File: src/rtl/rope_pkg.sv
// Shared definitions for the rope collision block: FSM state encoding,
// coordinate widths, the fixed-point scale used by the rope mover, and
// small arithmetic helpers shared by the top and its sub-module.
package rope_pkg;

    localparam int COORD_W                = 11;
    localparam int CALC_W                 = 12;
    localparam int FIXED_POINT_MULTIPLIER = 64;

    typedef enum logic [1:0] {
        ST_ARMED    = 2'd0,
        ST_FIRE     = 2'd1,
        ST_COOLDOWN = 2'd2
    } rope_state_t;

    // Sign-extend a signed screen coordinate into the working width.
    function automatic logic [CALC_W-1:0] sext_coord(input logic [COORD_W-1:0] v);
        return {v[COORD_W-1], v};
    endfunction

    // Zero-extend an unsigned scan coordinate into the working width.
    function automatic logic [CALC_W-1:0] zext_coord(input logic [COORD_W-1:0] v);
        return {1'b0, v};
    endfunction

    // 8-bit increment that sticks at the top value.
    function automatic logic [7:0] sat_inc8(input logic [7:0] v);
        return (v == 8'd255) ? v : (v + 8'd1);
    endfunction

endpackage

File: src/rtl/rope_collision_ctrl_frame_event_latch.sv
// Sticky per-frame left/right hit flags. The sample outputs fold in a hit
// occurring in the current cycle, so a hit coinciding with startOfFrame is
// seen by the frame being closed and is also carried into the new frame.
module frame_event_latch (
    input  logic clk,
    input  logic resetN,
    input  logic startOfFrame,
    input  logic hit_left,
    input  logic hit_right,
    output logic sample_left,
    output logic sample_right
);

    logic hit_l_r;
    logic hit_r_r;

    // Frame summary as seen at the startOfFrame edge, including this cycle.
    always_comb begin
        sample_left  = hit_l_r | hit_left;
        sample_right = hit_r_r | hit_right;
    end

    // Accumulate hits during the frame; restart from the current hit at frame start.
    always_ff @(posedge clk or negedge resetN) begin
        if (!resetN) begin
            hit_l_r <= 1'b0;
            hit_r_r <= 1'b0;
        end else if (startOfFrame) begin
            hit_l_r <= hit_left;
            hit_r_r <= hit_right;
        end else begin
            hit_l_r <= hit_l_r | hit_left;
            hit_r_r <= hit_r_r | hit_right;
        end
    end

endmodule

File: src/rtl/rope_collision_ctrl.sv
// Rope collision controller: classifies rope/boundary pixel overlaps as
// left or right hits, summarises them per frame and issues a single-cycle
// dirToggle to the rope mover when the rope is moving into the hit side,
// followed by a cooldown of COOLDOWN_FRAMES frames.
// Optional feature: ROPE_COLL_POSLIMIT_EN adds position-limit triggers
// (topLeftX below X_MIN or right edge beyond X_MAX while moving outward).
module rope_collision_ctrl
    import rope_pkg::*;
#(
    parameter int X_MIN           = 16,
    parameter int X_MAX           = 560,
    parameter int ROPE_WIDTH      = 32,
    parameter int COOLDOWN_FRAMES = 4
) (
    input  logic                clk,
    input  logic                resetN,
    input  logic                startOfFrame,
    input  logic                ropeDrawReq,
    input  logic                boundaryDrawReq,
    input  logic [COORD_W-1:0]  pixelX,
    input  logic [COORD_W-1:0]  topLeftX,
    input  logic [31:0]         SPEED,
    output logic                dirToggle,
    output logic                collision,
    output logic [7:0]          hitCount
);

`ifdef ROPE_COLL_POSLIMIT_EN
    localparam logic POSLIMIT_EN = 1'b1;
`else
    localparam logic POSLIMIT_EN = 1'b0;
`endif

    localparam logic [CALC_W-1:0] HALF_W_C  = CALC_W'(ROPE_WIDTH / 2);
    localparam logic [CALC_W-1:0] ROPE_W_C  = CALC_W'(ROPE_WIDTH);
    localparam logic [CALC_W-1:0] X_MIN_C   = CALC_W'(X_MIN);
    localparam logic [CALC_W-1:0] X_MAX_C   = CALC_W'(X_MAX);
    localparam logic [3:0]        COOL_N_C  = 4'(COOLDOWN_FRAMES);
    localparam logic              NO_COOL_C = (COOLDOWN_FRAMES == 0);

    logic              hit_s;
    logic              hit_left_s;
    logic              hit_right_s;
    logic              sample_left_s;
    logic              sample_right_s;
    logic              speed_neg_s;
    logic              speed_pos_s;
    logic              pixel_qual_s;
    logic              limit_qual_s;
    logic              qual_s;
    logic [CALC_W-1:0] tlx_s;
    logic [CALC_W-1:0] px_s;

    rope_state_t       state_r;
    logic [3:0]        cool_cnt_r;
    logic              dir_toggle_r;
    logic              collision_r;
    logic [7:0]        hit_count_r;

    // Classify the current overlap pixel against the rope centre line in signed 12-bit.
    always_comb begin
        tlx_s       = sext_coord(topLeftX);
        px_s        = zext_coord(pixelX);
        hit_s       = ropeDrawReq & boundaryDrawReq;
        hit_left_s  = 1'b0;
        hit_right_s = 1'b0;
        if (hit_s) begin
            if ($signed(px_s) < $signed(tlx_s + HALF_W_C)) begin
                hit_left_s = 1'b1;
            end else begin
                hit_right_s = 1'b1;
            end
        end else begin
            hit_left_s  = 1'b0;
            hit_right_s = 1'b0;
        end
    end

    frame_event_latch u_latch (
        .clk          (clk),
        .resetN       (resetN),
        .startOfFrame (startOfFrame),
        .hit_left     (hit_left_s),
        .hit_right    (hit_right_s),
        .sample_left  (sample_left_s),
        .sample_right (sample_right_s)
    );

    // Decide whether the frame summary (and optional position limits) call for a toggle.
    always_comb begin
        speed_neg_s  = SPEED[31];
        speed_pos_s  = ~SPEED[31] & (|SPEED);
        pixel_qual_s = (sample_left_s & ~sample_right_s & speed_neg_s) |
                       (sample_right_s & ~sample_left_s & speed_pos_s);
        limit_qual_s = (($signed(tlx_s) < $signed(X_MIN_C)) & speed_neg_s) |
                       (($signed(tlx_s + ROPE_W_C) > $signed(X_MAX_C)) & speed_pos_s);
        qual_s       = pixel_qual_s | (POSLIMIT_EN & limit_qual_s);
    end

    // Toggle FSM with registered pulse output, cooldown frame counter and saturating hit count.
    always_ff @(posedge clk or negedge resetN) begin
        if (!resetN) begin
            state_r      <= ST_ARMED;
            cool_cnt_r   <= 4'd0;
            dir_toggle_r <= 1'b0;
            hit_count_r  <= 8'd0;
        end else begin
            case (state_r)
                ST_ARMED: begin
                    cool_cnt_r <= 4'd0;
                    if (startOfFrame && qual_s) begin
                        state_r      <= ST_FIRE;
                        dir_toggle_r <= 1'b1;
                        hit_count_r  <= sat_inc8(hit_count_r);
                    end else begin
                        dir_toggle_r <= 1'b0;
                    end
                end
                ST_FIRE: begin
                    dir_toggle_r <= 1'b0;
                    cool_cnt_r   <= 4'd0;
                    state_r      <= NO_COOL_C ? ST_ARMED : ST_COOLDOWN;
                end
                ST_COOLDOWN: begin
                    dir_toggle_r <= 1'b0;
                    if (startOfFrame) begin
                        if ((cool_cnt_r + 4'd1) >= COOL_N_C) begin
                            state_r    <= ST_ARMED;
                            cool_cnt_r <= 4'd0;
                        end else begin
                            cool_cnt_r <= cool_cnt_r + 4'd1;
                        end
                    end
                end
                default: begin
                    state_r      <= ST_ARMED;
                    cool_cnt_r   <= 4'd0;
                    dir_toggle_r <= 1'b0;
                end
            endcase
        end
    end

    // Collision level reflects whether the frame just closed had any hit.
    always_ff @(posedge clk or negedge resetN) begin
        if (!resetN) begin
            collision_r <= 1'b0;
        end else if (startOfFrame) begin
            collision_r <= sample_left_s | sample_right_s;
        end
    end

    assign dirToggle = dir_toggle_r;
    assign collision = collision_r;
    assign hitCount  = hit_count_r;

endmodule

File: config.mk
export PLATFORM = asap7
export DESIGN_NAME = rope_collision_ctrl
export DESIGN_NICKNAME = d
export VERILOG_FILES = /design/src/rtl/rope_pkg.sv /design/src/rtl/rope_collision_ctrl_frame_event_latch.sv /design/src/rtl/rope_collision_ctrl.sv
export SDC_FILE = /design/constraint.sdc
export NUM_CORES = 1
export LEC_CHECK = 0
export BUFFER_PORTS_ARGS = -buffer_cell BUFx2_ASAP7_75t_R
export CORE_MARGIN = 1
export CORE_UTILIZATION = 43
export CORNER = WC
export CTS_CLUSTER_SIZE = 25
export DETAILED_ROUTE_END_ITERATION = 10
export GPL_ROUTABILITY_DRIVEN = 0
export PLACE_DENSITY = 0.78
export SYNTH_ARGS = -nofsm -noshare
export SYNTH_HDL_FRONTEND = slang
export SYNTH_SLANG_ARGS = --single-unit
File: constraint.sdc
# times in ps, capacitances in fF
create_clock -name clk -period 570 [get_ports clk]
set_clock_uncertainty 20 [all_clocks]
set_input_delay 85.5 -clock clk [delete_from_list [all_inputs] [get_ports clk]]
set_output_delay 85.5 -clock clk [all_outputs]
set_load 0.5 [all_outputs]
# Word level (Yosys, flattened, before mapping)

Index checks and enable logic that the tools add are counted.

Add/subtract/negate cells: 3
Bitwise gates (word level): 14
Order comparisons: 2
Eq/ne operators: 6
Reduce and logical (&&, ||, !) cells: 5
Muxes and demuxes: 15

Operator list:

| kind                                                                                 | number |
|---|---|
| 32-bit OR reduction                                                                  | 1 |
| 11-bit by 6-bit adder with 12-bit output (second input constant)                     | 1 |
| 12-bit less-than comparator                                                          | 1 |
| 4-bit two-way mux                                                                    | 3 |
| 8-bit by 1-bit adder with 8-bit output (second input constant)                       | 1 |
| 8-bit == test (second input constant)                                                | 1 |
| 1-bit two-way mux                                                                    | 8 |
| 1-bit AND                                                                            | 6 |
| 2-bit two-way mux                                                                    | 3 |
| 2-bit != test (second input constant)                                                | 3 |
| 2-bit one-hot mux with 3 select lines                                                | 1 |
| 3-bit AND reduction                                                                  | 2 |
| 4-bit by 1-bit adder with 4-bit output (second input constant)                       | 1 |
| 4-bit by 3-bit greater-or-equal comparator with 1-bit output (second input constant) | 1 |
| 1-bit NOT                                                                            | 4 |
| 1-bit bitwise OR                                                                     | 4 |
| 2-bit by 1-bit == test with 1-bit output (second input constant)                     | 1 |
| 2-bit == test (second input constant)                                                | 1 |
| 2-bit logical NOT                                                                    | 1 |
| 1-bit logical AND                                                                    | 1 |

Output and inout port bits: 10
Register bits after elaboration: 18
Word-level logic and storage cells: 52
Bits of input ports: 59

# Logic depth before layout (Yosys ltp)

Gate-level depths: netlist of run 1.

Word-level depth: 12
Depth in mapped cells: 11
Mapped depth without buffers: 9

# Cells and area by module

Synthesis of run 1 repeated with hierarchy kept, for this count alone.

Cells, all modules: 152
Area total of the unflattened synthesis: 19.056 µm²

By module, submodules not included:

| module              | cells each | times used | seq. area each (µm²) | area each (µm²) |
|---|---|---|---|---|
| rope_collision_ctrl | 143        | 1          | 5.307                | 17.671 |
| frame_event_latch   | 9          | 1          | 0.758                | 1.385 |

# Worst setup path after synthesis of run 1

No wires, ideal clock.

Kind: input to register
Start point: input port topLeftX[5]
End point: register hit_count_r[3], in the netlist hitCount[3]
Arrival time: 509.8 ps
Buffers on the path: 2
Setup time: 39.1 ps
Data required time: 510.9 ps
Cell stages on the path: 10
Setup slack: 1.0 ps
Cell sequence: BUFx6f AND4x2 AND2x4 XNOR2x2 AOI221x1 AO221x2 AO32x1 BUFx6f AND4x2 XNOR2x1

Longest elaborated chain between the ends: 11
Elaborated cells on any way between the ends: 17
Classes of those cells: add/sub: 1; order compare: 1; mux: 4; bitwise: 9; reduce/logical: 2

Ends and longest elaborated chain:

| element                                      | RTL line                                                                                 | text |
|---|---|---|
| from (decl)                                  | rope_collision_ctrl.sv:21                                                                | `input logic [COORD_W-1:0] topLeftX,` |
| 11-bit by 6-bit adder with 12-bit output (*) | rope_collision_ctrl.sv:68                                                                | `if ($signed(px_s) < $signed(tlx_s + HALF_W_C)) begin` |
| 12-bit less-than comparator (*)              | rope_collision_ctrl.sv:68                                                                |  |
| 1-bit two-way mux                            | rope_collision_ctrl.sv:68                                                                |  |
| 1-bit two-way mux                            | rope_collision_ctrl.sv:67                                                                | `if (hit_s) begin` |
| 1-bit bitwise OR (on tied branches)          | rope_collision_ctrl_frame_event_latch.sv:20, rope_collision_ctrl_frame_event_latch.sv:19 |  |
| 1-bit NOT (on tied branches)                 | rope_collision_ctrl.sv:93, rope_collision_ctrl.sv:94                                     |  |
| 1-bit AND (on tied branches) (2 in a row)    | rope_collision_ctrl.sv:93, rope_collision_ctrl.sv:94                                     |  |
| 1-bit bitwise OR (*)                         | rope_collision_ctrl.sv:93                                                                | `pixel_qual_s = (sample_left_s & ~sample_right_s & speed_neg_s) \|` |
| 1-bit logical AND (*)                        | rope_collision_ctrl.sv:111                                                               | `if (startOfFrame && qual_s) begin` |
| 3-bit AND reduction (no source line) (*)     | --                                                                                       |  |
| to (signal assigned)                         | rope_collision_ctrl.sv:114                                                               | `hit_count_r <= sat_inc8(hit_count_r);` |
| to (decl)                                    | rope_collision_ctrl.sv:58                                                                | `logic [7:0] hit_count_r;` |

Every way passes the cells marked *; elsewhere a longest branch is shown, timed or not.
A chain may end at the register's enable or synchronous reset.

# Final worst setup path of run 1

Start point: input port topLeftX[4]
End point: register hit_count_r[3], in the netlist hitCount[3]

The elaborated chain is that of the path after synthesis.

==> results of run 1 <==
kinds of logic after synthesis:
| logic type | Yosys count | synth area share |
|---|---|---|
| flops | 16 | 0.3374 |
| xor+xnor | 8 | 0.07543 |
| compound gates | 35 | 0.2433 |
| other cells | 1 | 0.002433 |
| fa+ha+maj | 2 | 0.01460 |
| buf+inv | 29 | 0.08921 |
| simple gates | 44 | 0.2376 |
critical path: stages:
cell	delay, ps
BUFx2	33
AND3x1	48
AO32x1	40
AO21x1	27
AO31x2	36
AOI221x1	29
BUFx2	38
OAI21x1	19
AO32x1	66
AND4x2	67
XNOR2x1	33
final cells by class:
cell class                      instances  area, um^2
Fill cell                             242       14.17
Multi-Input combinational cell         89       10.26
Sequential cell                        16       6.065
Timing Repair Buffer                   83       6.051
Tap cell                               46       1.341
Inverter                               25       1.094
Tie cell                               16      0.6998
Clock buffer                            3      0.2187
synth_stat cells (3+ instances only):
master,number
INVx1,25
DFFASRHQNx1,16
AND3x1,9
NOR2x1,9
AO21x1,8
OR4x1,7
NAND2x1,6
AOI21x1,5
XNOR2x1,5
AND4x2,4
AO32x1,4
OAI21x1,4
OR5x1,4
BUFx6f,3
routing by layer:
metal / GRT usage / share of wire
M7: 0 / 0
M6: 0 / 0
M5: 0.05167 / 0.14
M4: 0.02581 / 0.092
M3: 0.1464 / 0.48
M2: 0.1217 / 0.29
state kept, by name (all words and copies together) (netlist names):
| name | cells |
|---|---|
| collision | 1 |
| cool_cnt_r | 2 |
| dirToggle | 1 |
| hitCount | 8 |
| state_r | 2 |
| u_latch.hit_l_r | 1 |
| u_latch.hit_r_r | 1 |
worst paths after layout:
kind / from / to / slack (ps)
worst max-delay path: topLeftX[4] / hitCount[3] / 55
worst min-delay path: resetN / cool_cnt_r[0] / 6
worst max register to register: u_latch.hit_r_r / hitCount[3] / 97
worst min register to register: u_latch.hit_r_r / u_latch.hit_r_r / 65
max in group asynchronous: resetN / state_r[1] / 490
min in group clk: startOfFrame / u_latch.hit_l_r / 19
power by group:
| part | total, mW | switching (mW) | leakage, nW | internal (mW) |
|---|---|---|---|---|
| Combinational | 0.0446 | 0.0194 | 201 | 0.0251 |
| Clock | 0.0116 | 0.00733 | 2.83 | 0.00425 |
| Sequential | 0.0425 | 0.00826 | 39.1 | 0.0342 |
| Total | 0.0987 | 0.0349 | 243 | 0.0635 |
per-stage QoR:
stage,worst slack (ps),setup TNS [ps]
floorplan,1.037,0
global placement,-5.556,-14.10
detailed placement,-18.64,-79.43
CTS,51.38,0
global route,37.63,0
finish,55.36,0
==> results_dict.tcl, run 1 <==
set metrics [dict create \
    outcome "completed" \
    place_inst 275 \
    finalHoldViolCount 0 \
    grt_max_degree 17 \
    drtAntennaViolNets 0 \
    cts.path.max_buffers 2 \
    worstPathRequired_ps 580 \
    vdd_drop_max_uv 1213 \
    drtIter0Drc 16 \
    cts_resized 0 \
    cts_setup_buffers 0 \
    slew_headroom 0.6625 \
    cp-start-kind "input port" \
    drv_slew 0 \
    htreeDepth 1 \
    crit_type "in -> reg" \
    cts.clk_slew.worst_paths_ps 41 \
    fin_cells 278 \
    fmax_mhz 1943 \
    wire_per_inst_um 1.414 \
    ys_warn_count 1 \
    hold_path_class "in -> async" \
    diodes 0 \
    synthArstFlopShare 1.000 \
    port_buffers 68 \
    setup_viol 0 \
    die-area_um2 71.66 \
    clock_sink_count 16 \
    maxCapViolCount 0 \
    dieWidth_um 8.465 \
    clk_latency_ps 62 \
    boundaryPins 69 \
    synth_cells 135 \
    fp.coreArea_um2 39.91 \
    dp_hpwl_um 357.3 \
    cp-end-kind "flop" \
    dieHeight_um 8.465 \
    m4WireLength_um 36 \
    leakage_nw 243.4 \
    placementRows 23 \
    yosysUniqueCellTypes 33 \
    synth_area_per_cell_um2 0.1332 \
    grt_pass1_wl_um 642 \
    grt_pass1_vias 1707 \
    synth-seq-cells 16 \
    ys.flop_type "DFFASRHQNx1" \
    tightest_slew_ps 108.0 \
    start_util 0.4505 \
    worstRegToRegCells 7 \
    ys_seq_area_frac 0.3374 \
    route.detailed.drc 0 \
    utilization 0.6449 \
    holdWs_ps 5.799 \
    syn2layout_area_growth_pct 43.15 \
    final_nets 293 \
    drive_gt1_frac 0.4612 \
    placed_area_um2 25.52 \
    track_usage 0.07011 \
    cts_hold_buf 0 \
    numCtsBuffers 3 \
    finalInstanceArea_um2 25.73 \
    synth_top_area_frac 0.3374 \
    rsz0062_at_grt "false" \
    cts_tree "built" \
    layout_min_cycle_time_ps 514.6 \
    finalCritPeriodShare 0.9029 \
    final_common_cell "BUFx2" \
    wl_m3_um 187 \
    vias 1622 \
    cts_root_buf "BUFx2" \
    critPathMaxFanout 7 \
    arrival_ps 525 \
    avgViaCountPerCell 5.835 \
    syn-cell-area_um2 17.98 \
    grt_overflow_total 0 \
    ys_top_cells_by_area "DFFASRHQNx1, INVx1, XNOR2x1" \
    p_per_area_mw_per_mm2 3834 \
    wl_m2_um 114 \
    dr.pass1.iters 2 \
    p_total_mw 0.09867 \
    drt-total-wl_um 393 \
    final_cell_mix "BUFx2, INVx1, DFFASRHQNx1, TIEHIx1" \
    yosysTopAreaCell "DFFASRHQNx1" \
]
(Power assumes the default switching activity.)
==> run 2: changes to the inputs <==
--- a/config.mk
+++ b/config.mk
@@ -5,14 +5,13 @@
 export SDC_FILE = /design/constraint.sdc
 export NUM_CORES = 1
 export LEC_CHECK = 0
-export BUFFER_PORTS_ARGS = -buffer_cell BUFx2_ASAP7_75t_R
-export CORE_MARGIN = 1
-export CORE_UTILIZATION = 43
+export CORE_UTILIZATION = 56
 export CORNER = WC
 export CTS_CLUSTER_SIZE = 25
 export DETAILED_ROUTE_END_ITERATION = 10
+export DONT_BUFFER_PORTS = 1
 export GPL_ROUTABILITY_DRIVEN = 0
-export PLACE_DENSITY = 0.78
+export PLACE_DENSITY = 0.77
 export SYNTH_ARGS = -nofsm -noshare
 export SYNTH_HDL_FRONTEND = slang
 export SYNTH_SLANG_ARGS = --single-unit
==> run 2 against run 1 <==
Compared with the run above: non-clock buffer count down 79; first-iteration DRC count increased by 38%; worst hold slack worse by 3.2 ps; via count decreased by 17%; maximum frequency grew 4.3%; combinational power fell by 29%; sequential power about the same; core utilization increased by 1.4 points; register-to-register slack got worse by 8 ps; critical path type unchanged.
==> results_dict.tcl, run 2 (same netlist as run 1, synthesis figures left out) <==
set metrics [dict create \
    outcome "completed" \
    clock_power_share 0.188 \
    final_cell_mix "INVx1, DFFASRHQNx1, TIEHIx1, NOR2x1, AND3x1" \
    fp.coreArea_um2 30.33 \
    cts_resized 0 \
    layout_min_cycle_time_ps 493.7 \
    swShare 0.3489 \
    cts_tree "built" \
    grt_overflow_total 0 \
    final_common_cell "INVx1" \
    placementRows 20 \
    maxCapViolCount 0 \
    boundaryPins 69 \
    numCtsBuffers 3 \
    diodes 0 \
    start_util 0.5928 \
    critPathMaxFanout 8 \
    rsz0062_at_grt "false" \
    grt_pass1_vias 1324 \
    port_buffers 0 \
    p_sw_mw 0.03171 \
    vias 1343 \
    final_nets 214 \
    tightest_slew_ps 108.5 \
    fillers 172 \
    sequentialPowerShare 0.464 \
    wire_per_inst_um 1.789 \
    fmax_mhz 2026 \
    max_stage_delay_ps 76 \
    die-area_um2 58.75 \
    cp_top_family "compound AO/OA/AOI/OAI gates" \
    cp_common_cell "AND4x2" \
    vdd_drop_max_uv 2830 \
    grt_pass1_wl_um 550 \
    p_per_area_mw_per_mm2 4551 \
    placed_area_um2 19.44 \
    slew_headroom 0.6610 \
    drtIter0Drc 22 \
    leakage_nw 165.3 \
    cts_root_buf "BUFx2" \
    p_int_mw 0.05902 \
    cts_setup_buffers 0 \
    crit_chain "AND4x2 > AND2x4 > XNOR2x2 > AOI221x1 > AO221x2 > AO32x1 > AND4x2 > XNOR2x1" \
    utilization 0.6587 \
    clock_sink_count 16 \
    largest_reg_flops 8 \
    drt-total-wl_um 347 \
    cp-start-kind "input port" \
    combPwrFrac 0.348 \
    route.detailed.drc 0 \
    arrival_ps 508 \
    dr.pass1.iters 2 \
    finalInstanceArea_um2 19.97 \
    dieHeight_um 7.665 \
    drive_gt1_frac 0.1883 \
    crit_type "in -> reg" \
    worstPathRequired_ps 584 \
    cts.path.max_buffers 2 \
    crit_buf_inv 0 \
    p_total_mw 0.09090 \
    drtAntennaViolNets 0 \
    cp-end-kind "flop" \
    slowest_stage "AO32x1" \
    dp_hpwl_um 298.3 \
    avgViaCountPerCell 6.923 \
    cts.clk_slew.worst_paths_ps 44 \
    hold_path_class "in -> async" \
    setup_tns_ps 0 \
    grt_max_degree 17 \
    syn2layout_area_growth_pct 11.11 \
    drv_slew 0 \
    clk_latency_ps 65 \
    htreeDepth 1 \
    finalCritPeriodShare 0.8661 \
    finalHoldViolCount 0 \
    setup_viol 0 \
    track_usage 0.07098 \
    dieWidth_um 7.665 \
    cts_hold_buf 2 \
]
run 2: per-stage QoR:
stage / hold slack [ps] / setup slack (ps) / cells
2_1_floorplan: 37.25 / 1.037 / 150
3_3_place_gp: 37.68 / 15.54 / 188
3_5_place_dp: 37.67 / 4.599 / 188
4_1_cts: 3.939 / 77.54 / 194
5_1_grt: 0.8259 / 66.29 / 194
6_report: 2.628 / 76.35 / 194
run 2: area by class of cell:
cell class / count / area, um^2 / area share
tie cells: 16 / 0.6998 / 0.03504
clock buffers: 4 / 0.3937 / 0.01971
well taps: 40 / 1.166 / 0.05839
multi-input cells: 89 / 10.26 / 0.5139
inverters: 25 / 1.094 / 0.05474
flip-flops and latches: 16 / 6.065 / 0.3036
repair buffers: 4 / 0.2916 / 0.01460
run 2: routing by layer:
metal,track usage,part of all wire,wire length [um],up-vias
M7,0,0,0,-
M5,0.02381,0.078,27,0
M3,0.1409,0.44,151,126
M2,0.1354,0.30,105,690
M1,-,-,-,495
M4,0.04947,0.18,63,32
M6,0,0,0,0
run 2: path summary, 6_finish.rpt:
check / startpoint / slack [ps] / endpoint / cells after the start
worst max-delay path: topLeftX[7] / 76 / hitCount[5] / 8
max in group asynchronous: resetN / 495 / dirToggle / 1
worst min register to register: u_latch.hit_r_r / 65 / u_latch.hit_r_r / 1
worst min-delay path: resetN / 3 / cool_cnt_r[1] / 1
min in group clk: startOfFrame / 11 / u_latch.hit_l_r / 2
worst max register to register: u_latch.hit_l_r / 88 / hitCount[5] / 7
run 2: worst reg2reg max path: stages, from the launching register on:
cell and delay (ps):
DFFASRHQNx1 110, AND3x1 35, INVx1 16, AND4x1 51, AND3x1 42, AO32x1 72
AND4x2 72, XNOR2x1 34
run 2: power groups by stage:
stage	registers (mW)	clock network, mW	logic [mW]
final	0.0422	0.0171	0.0316
after global routing	0.0429	0.0180	0.0333
after CTS	0.0422	0.0172	0.0318
after detailed placement	0.0429	0	0.0310
after global placement	0.0426	0	0.0302
after floorplan	0.0418	0	0.0295
==> run 3: changes to the inputs <==
--- a/config.mk
+++ b/config.mk
@@ -11,7 +11,7 @@
 export DETAILED_ROUTE_END_ITERATION = 10
 export DONT_BUFFER_PORTS = 1
 export GPL_ROUTABILITY_DRIVEN = 0
-export PLACE_DENSITY = 0.77
+export PLACE_DENSITY = 0.74
 export SYNTH_ARGS = -nofsm -noshare
 export SYNTH_HDL_FRONTEND = slang
 export SYNTH_SLANG_ARGS = --single-unit
==> run 3 against run 2 <==
Compared with the run above: global-route usage down 0.11 points; clock power about the same; via count down 2.7%; critical path depth unchanged; design area up 0.36%; critical endpoint is now hitCount[2]; final cell count up 0.52%; maximum frequency up 0.81%; die area unchanged; sequential share of layout area down 0.11 points; non-clock buffer count up 1; routed wire length down 4.3%; largest cell class unchanged.
==> results_dict.tcl, run 3 (same netlist as run 1, synthesis figures left out) <==
set metrics [dict create \
    outcome "completed" \
    dr.pass1.iters 2 \
    finalCritPeriodShare 0.8591 \
    cts_setup_buffers 0 \
    wire_per_inst_um 1.703 \
    layout_min_cycle_time_ps 489.7 \
    die-area_um2 58.75 \
    finalHoldViolCount 0 \
    max_stage_delay_ps 74 \
    drive_gt1_frac 0.1935 \
    fillers 177 \
    route.detailed.drc 0 \
    dieWidth_um 7.665 \
    dpl_worst_slack_ps 4.720 \
    track_usage 0.06986 \
    slowest_stage "AO32x1" \
    htreeDepth 1 \
    setup_tns_ps 0 \
    fmax_mhz 2042 \
    vdd_drop_max_uv 2601 \
    placementRows 20 \
    cts_hold_buf 2 \
    clk_latency_ps 64 \
    utilization 0.6611 \
    slew_headroom 0.6712 \
    hold_path_class "in -> async" \
    cts_tree "built" \
    cts_root_buf "BUFx2" \
    syn2layout_area_growth_pct 11.52 \
    rsz0062_at_grt "false" \
    diodes 0 \
    dp_hpwl_um 292.4 \
    port_buffers 0 \
    dieHeight_um 7.665 \
    setup_viol 0 \
    critPathMaxFanout 8 \
    numCtsBuffers 3 \
    cts_resized 0 \
    arrival_ps 504 \
    cp_top_family "compound AO/OA/AOI/OAI gates" \
    cp-start-kind "input port" \
    leakage_nw 166.8 \
    grt_pass1_wl_um 535 \
    grt_pass1_vias 1350 \
    grt_max_degree 17 \
    boundaryPins 69 \
    grtUsagem4 0.04311 \
    crit_chain "AND4x2 > AND2x4 > XNOR2x2 > AOI221x1 > AO221x2 > AO32x1 > AND3x1 > XNOR2x1" \
    clock_sink_count 16 \
    fp.coreArea_um2 30.33 \
    final_cell_mix "INVx1, DFFASRHQNx1, TIEHIx1, NOR2x1, AND3x1" \
    top_usage_layer "M3" \
    cts.path.max_buffers 2 \
    crit_type "in -> reg" \
    final_nets 215 \
    grt_util_m2 0.1236 \
    p_per_area_mw_per_mm2 4504 \
    cp-end-kind "flop" \
    use_m3 0.1238 \
    drtAntennaViolNets 0 \
    layout_setup_ws_ps 80.31 \
    drtIter0Drc 33 \
    largest_reg_flops 8 \
    tightest_slew_ps 105.2 \
    grt_overflow_total 0 \
    avgViaCountPerCell 6.703 \
    drt-total-wl_um 332 \
    vias 1307 \
    drv_slew 0 \
    start_util 0.5928 \
    cts.clk_slew.worst_paths_ps 44 \
    maxCapViolCount 0 \
    final_common_cell "INVx1" \
    crit_buf_inv 0 \
    worstPathRequired_ps 584 \
]
## run 3: path summary, 6_finish.rpt
kind | from | slack (ps) | end | depth (start not counted)
setup / recovery | topLeftX[7] | 80 | hitCount[2] | 8
hold reg to reg | u_latch.hit_r_r | 66 | u_latch.hit_r_r | 1
hold / removal | resetN | 3 | hitCount[1] | 1
setup reg to reg | u_latch.hit_r_r | 85 | hitCount[2] | 7
min in group clk | startOfFrame | 10 | u_latch.hit_r_r | 2
max in group asynchronous | resetN | 495 | state_r[1] | 1
## run 3: metrics by stage
stage	cells	cell area (um^2)	total power [mW]	hold WS (ps)
2_1_floorplan	150	18.63	0.07124	37.25
3_3_place_gp	189	19.51	0.07307	37.62
3_5_place_dp	189	19.51	0.07358	37.66
4_1_cts	195	20.05	0.09073	3.977
5_1_grt	195	20.05	0.09383	3.334
6_report	195	20.05	0.09030	2.684
## run 3: per-layer routing
| layer | wire, um | part of all wire |
|---|---|---|
| M7 | 0 | 0 |
| M6 | 0 | 0 |
| M5 | 49 | 0.15 |
| M4 | 51 | 0.15 |
| M3 | 135 | 0.41 |
| M2 | 96 | 0.29 |
## run 3: area by class of cell
class | instances | area, um^2 | area share
Clock buffer | 4 | 0.3937 | 0.01964
Inverter | 25 | 1.094 | 0.05455
Multi-Input combinational cell | 89 | 10.26 | 0.5120
Sequential cell | 16 | 6.065 | 0.3025
Tap cell | 40 | 1.166 | 0.05818
Tie cell | 16 | 0.6998 | 0.03491
Timing Repair Buffer | 5 | 0.3645 | 0.01818
## run 3: power by group
part           internal (mW)  leakage [nW]  switching, mW
clock                0.00882          6.13        0.00820
combinational         0.0161           122         0.0152
sequential            0.0341          39.1        0.00767
total                 0.0590           167         0.0311
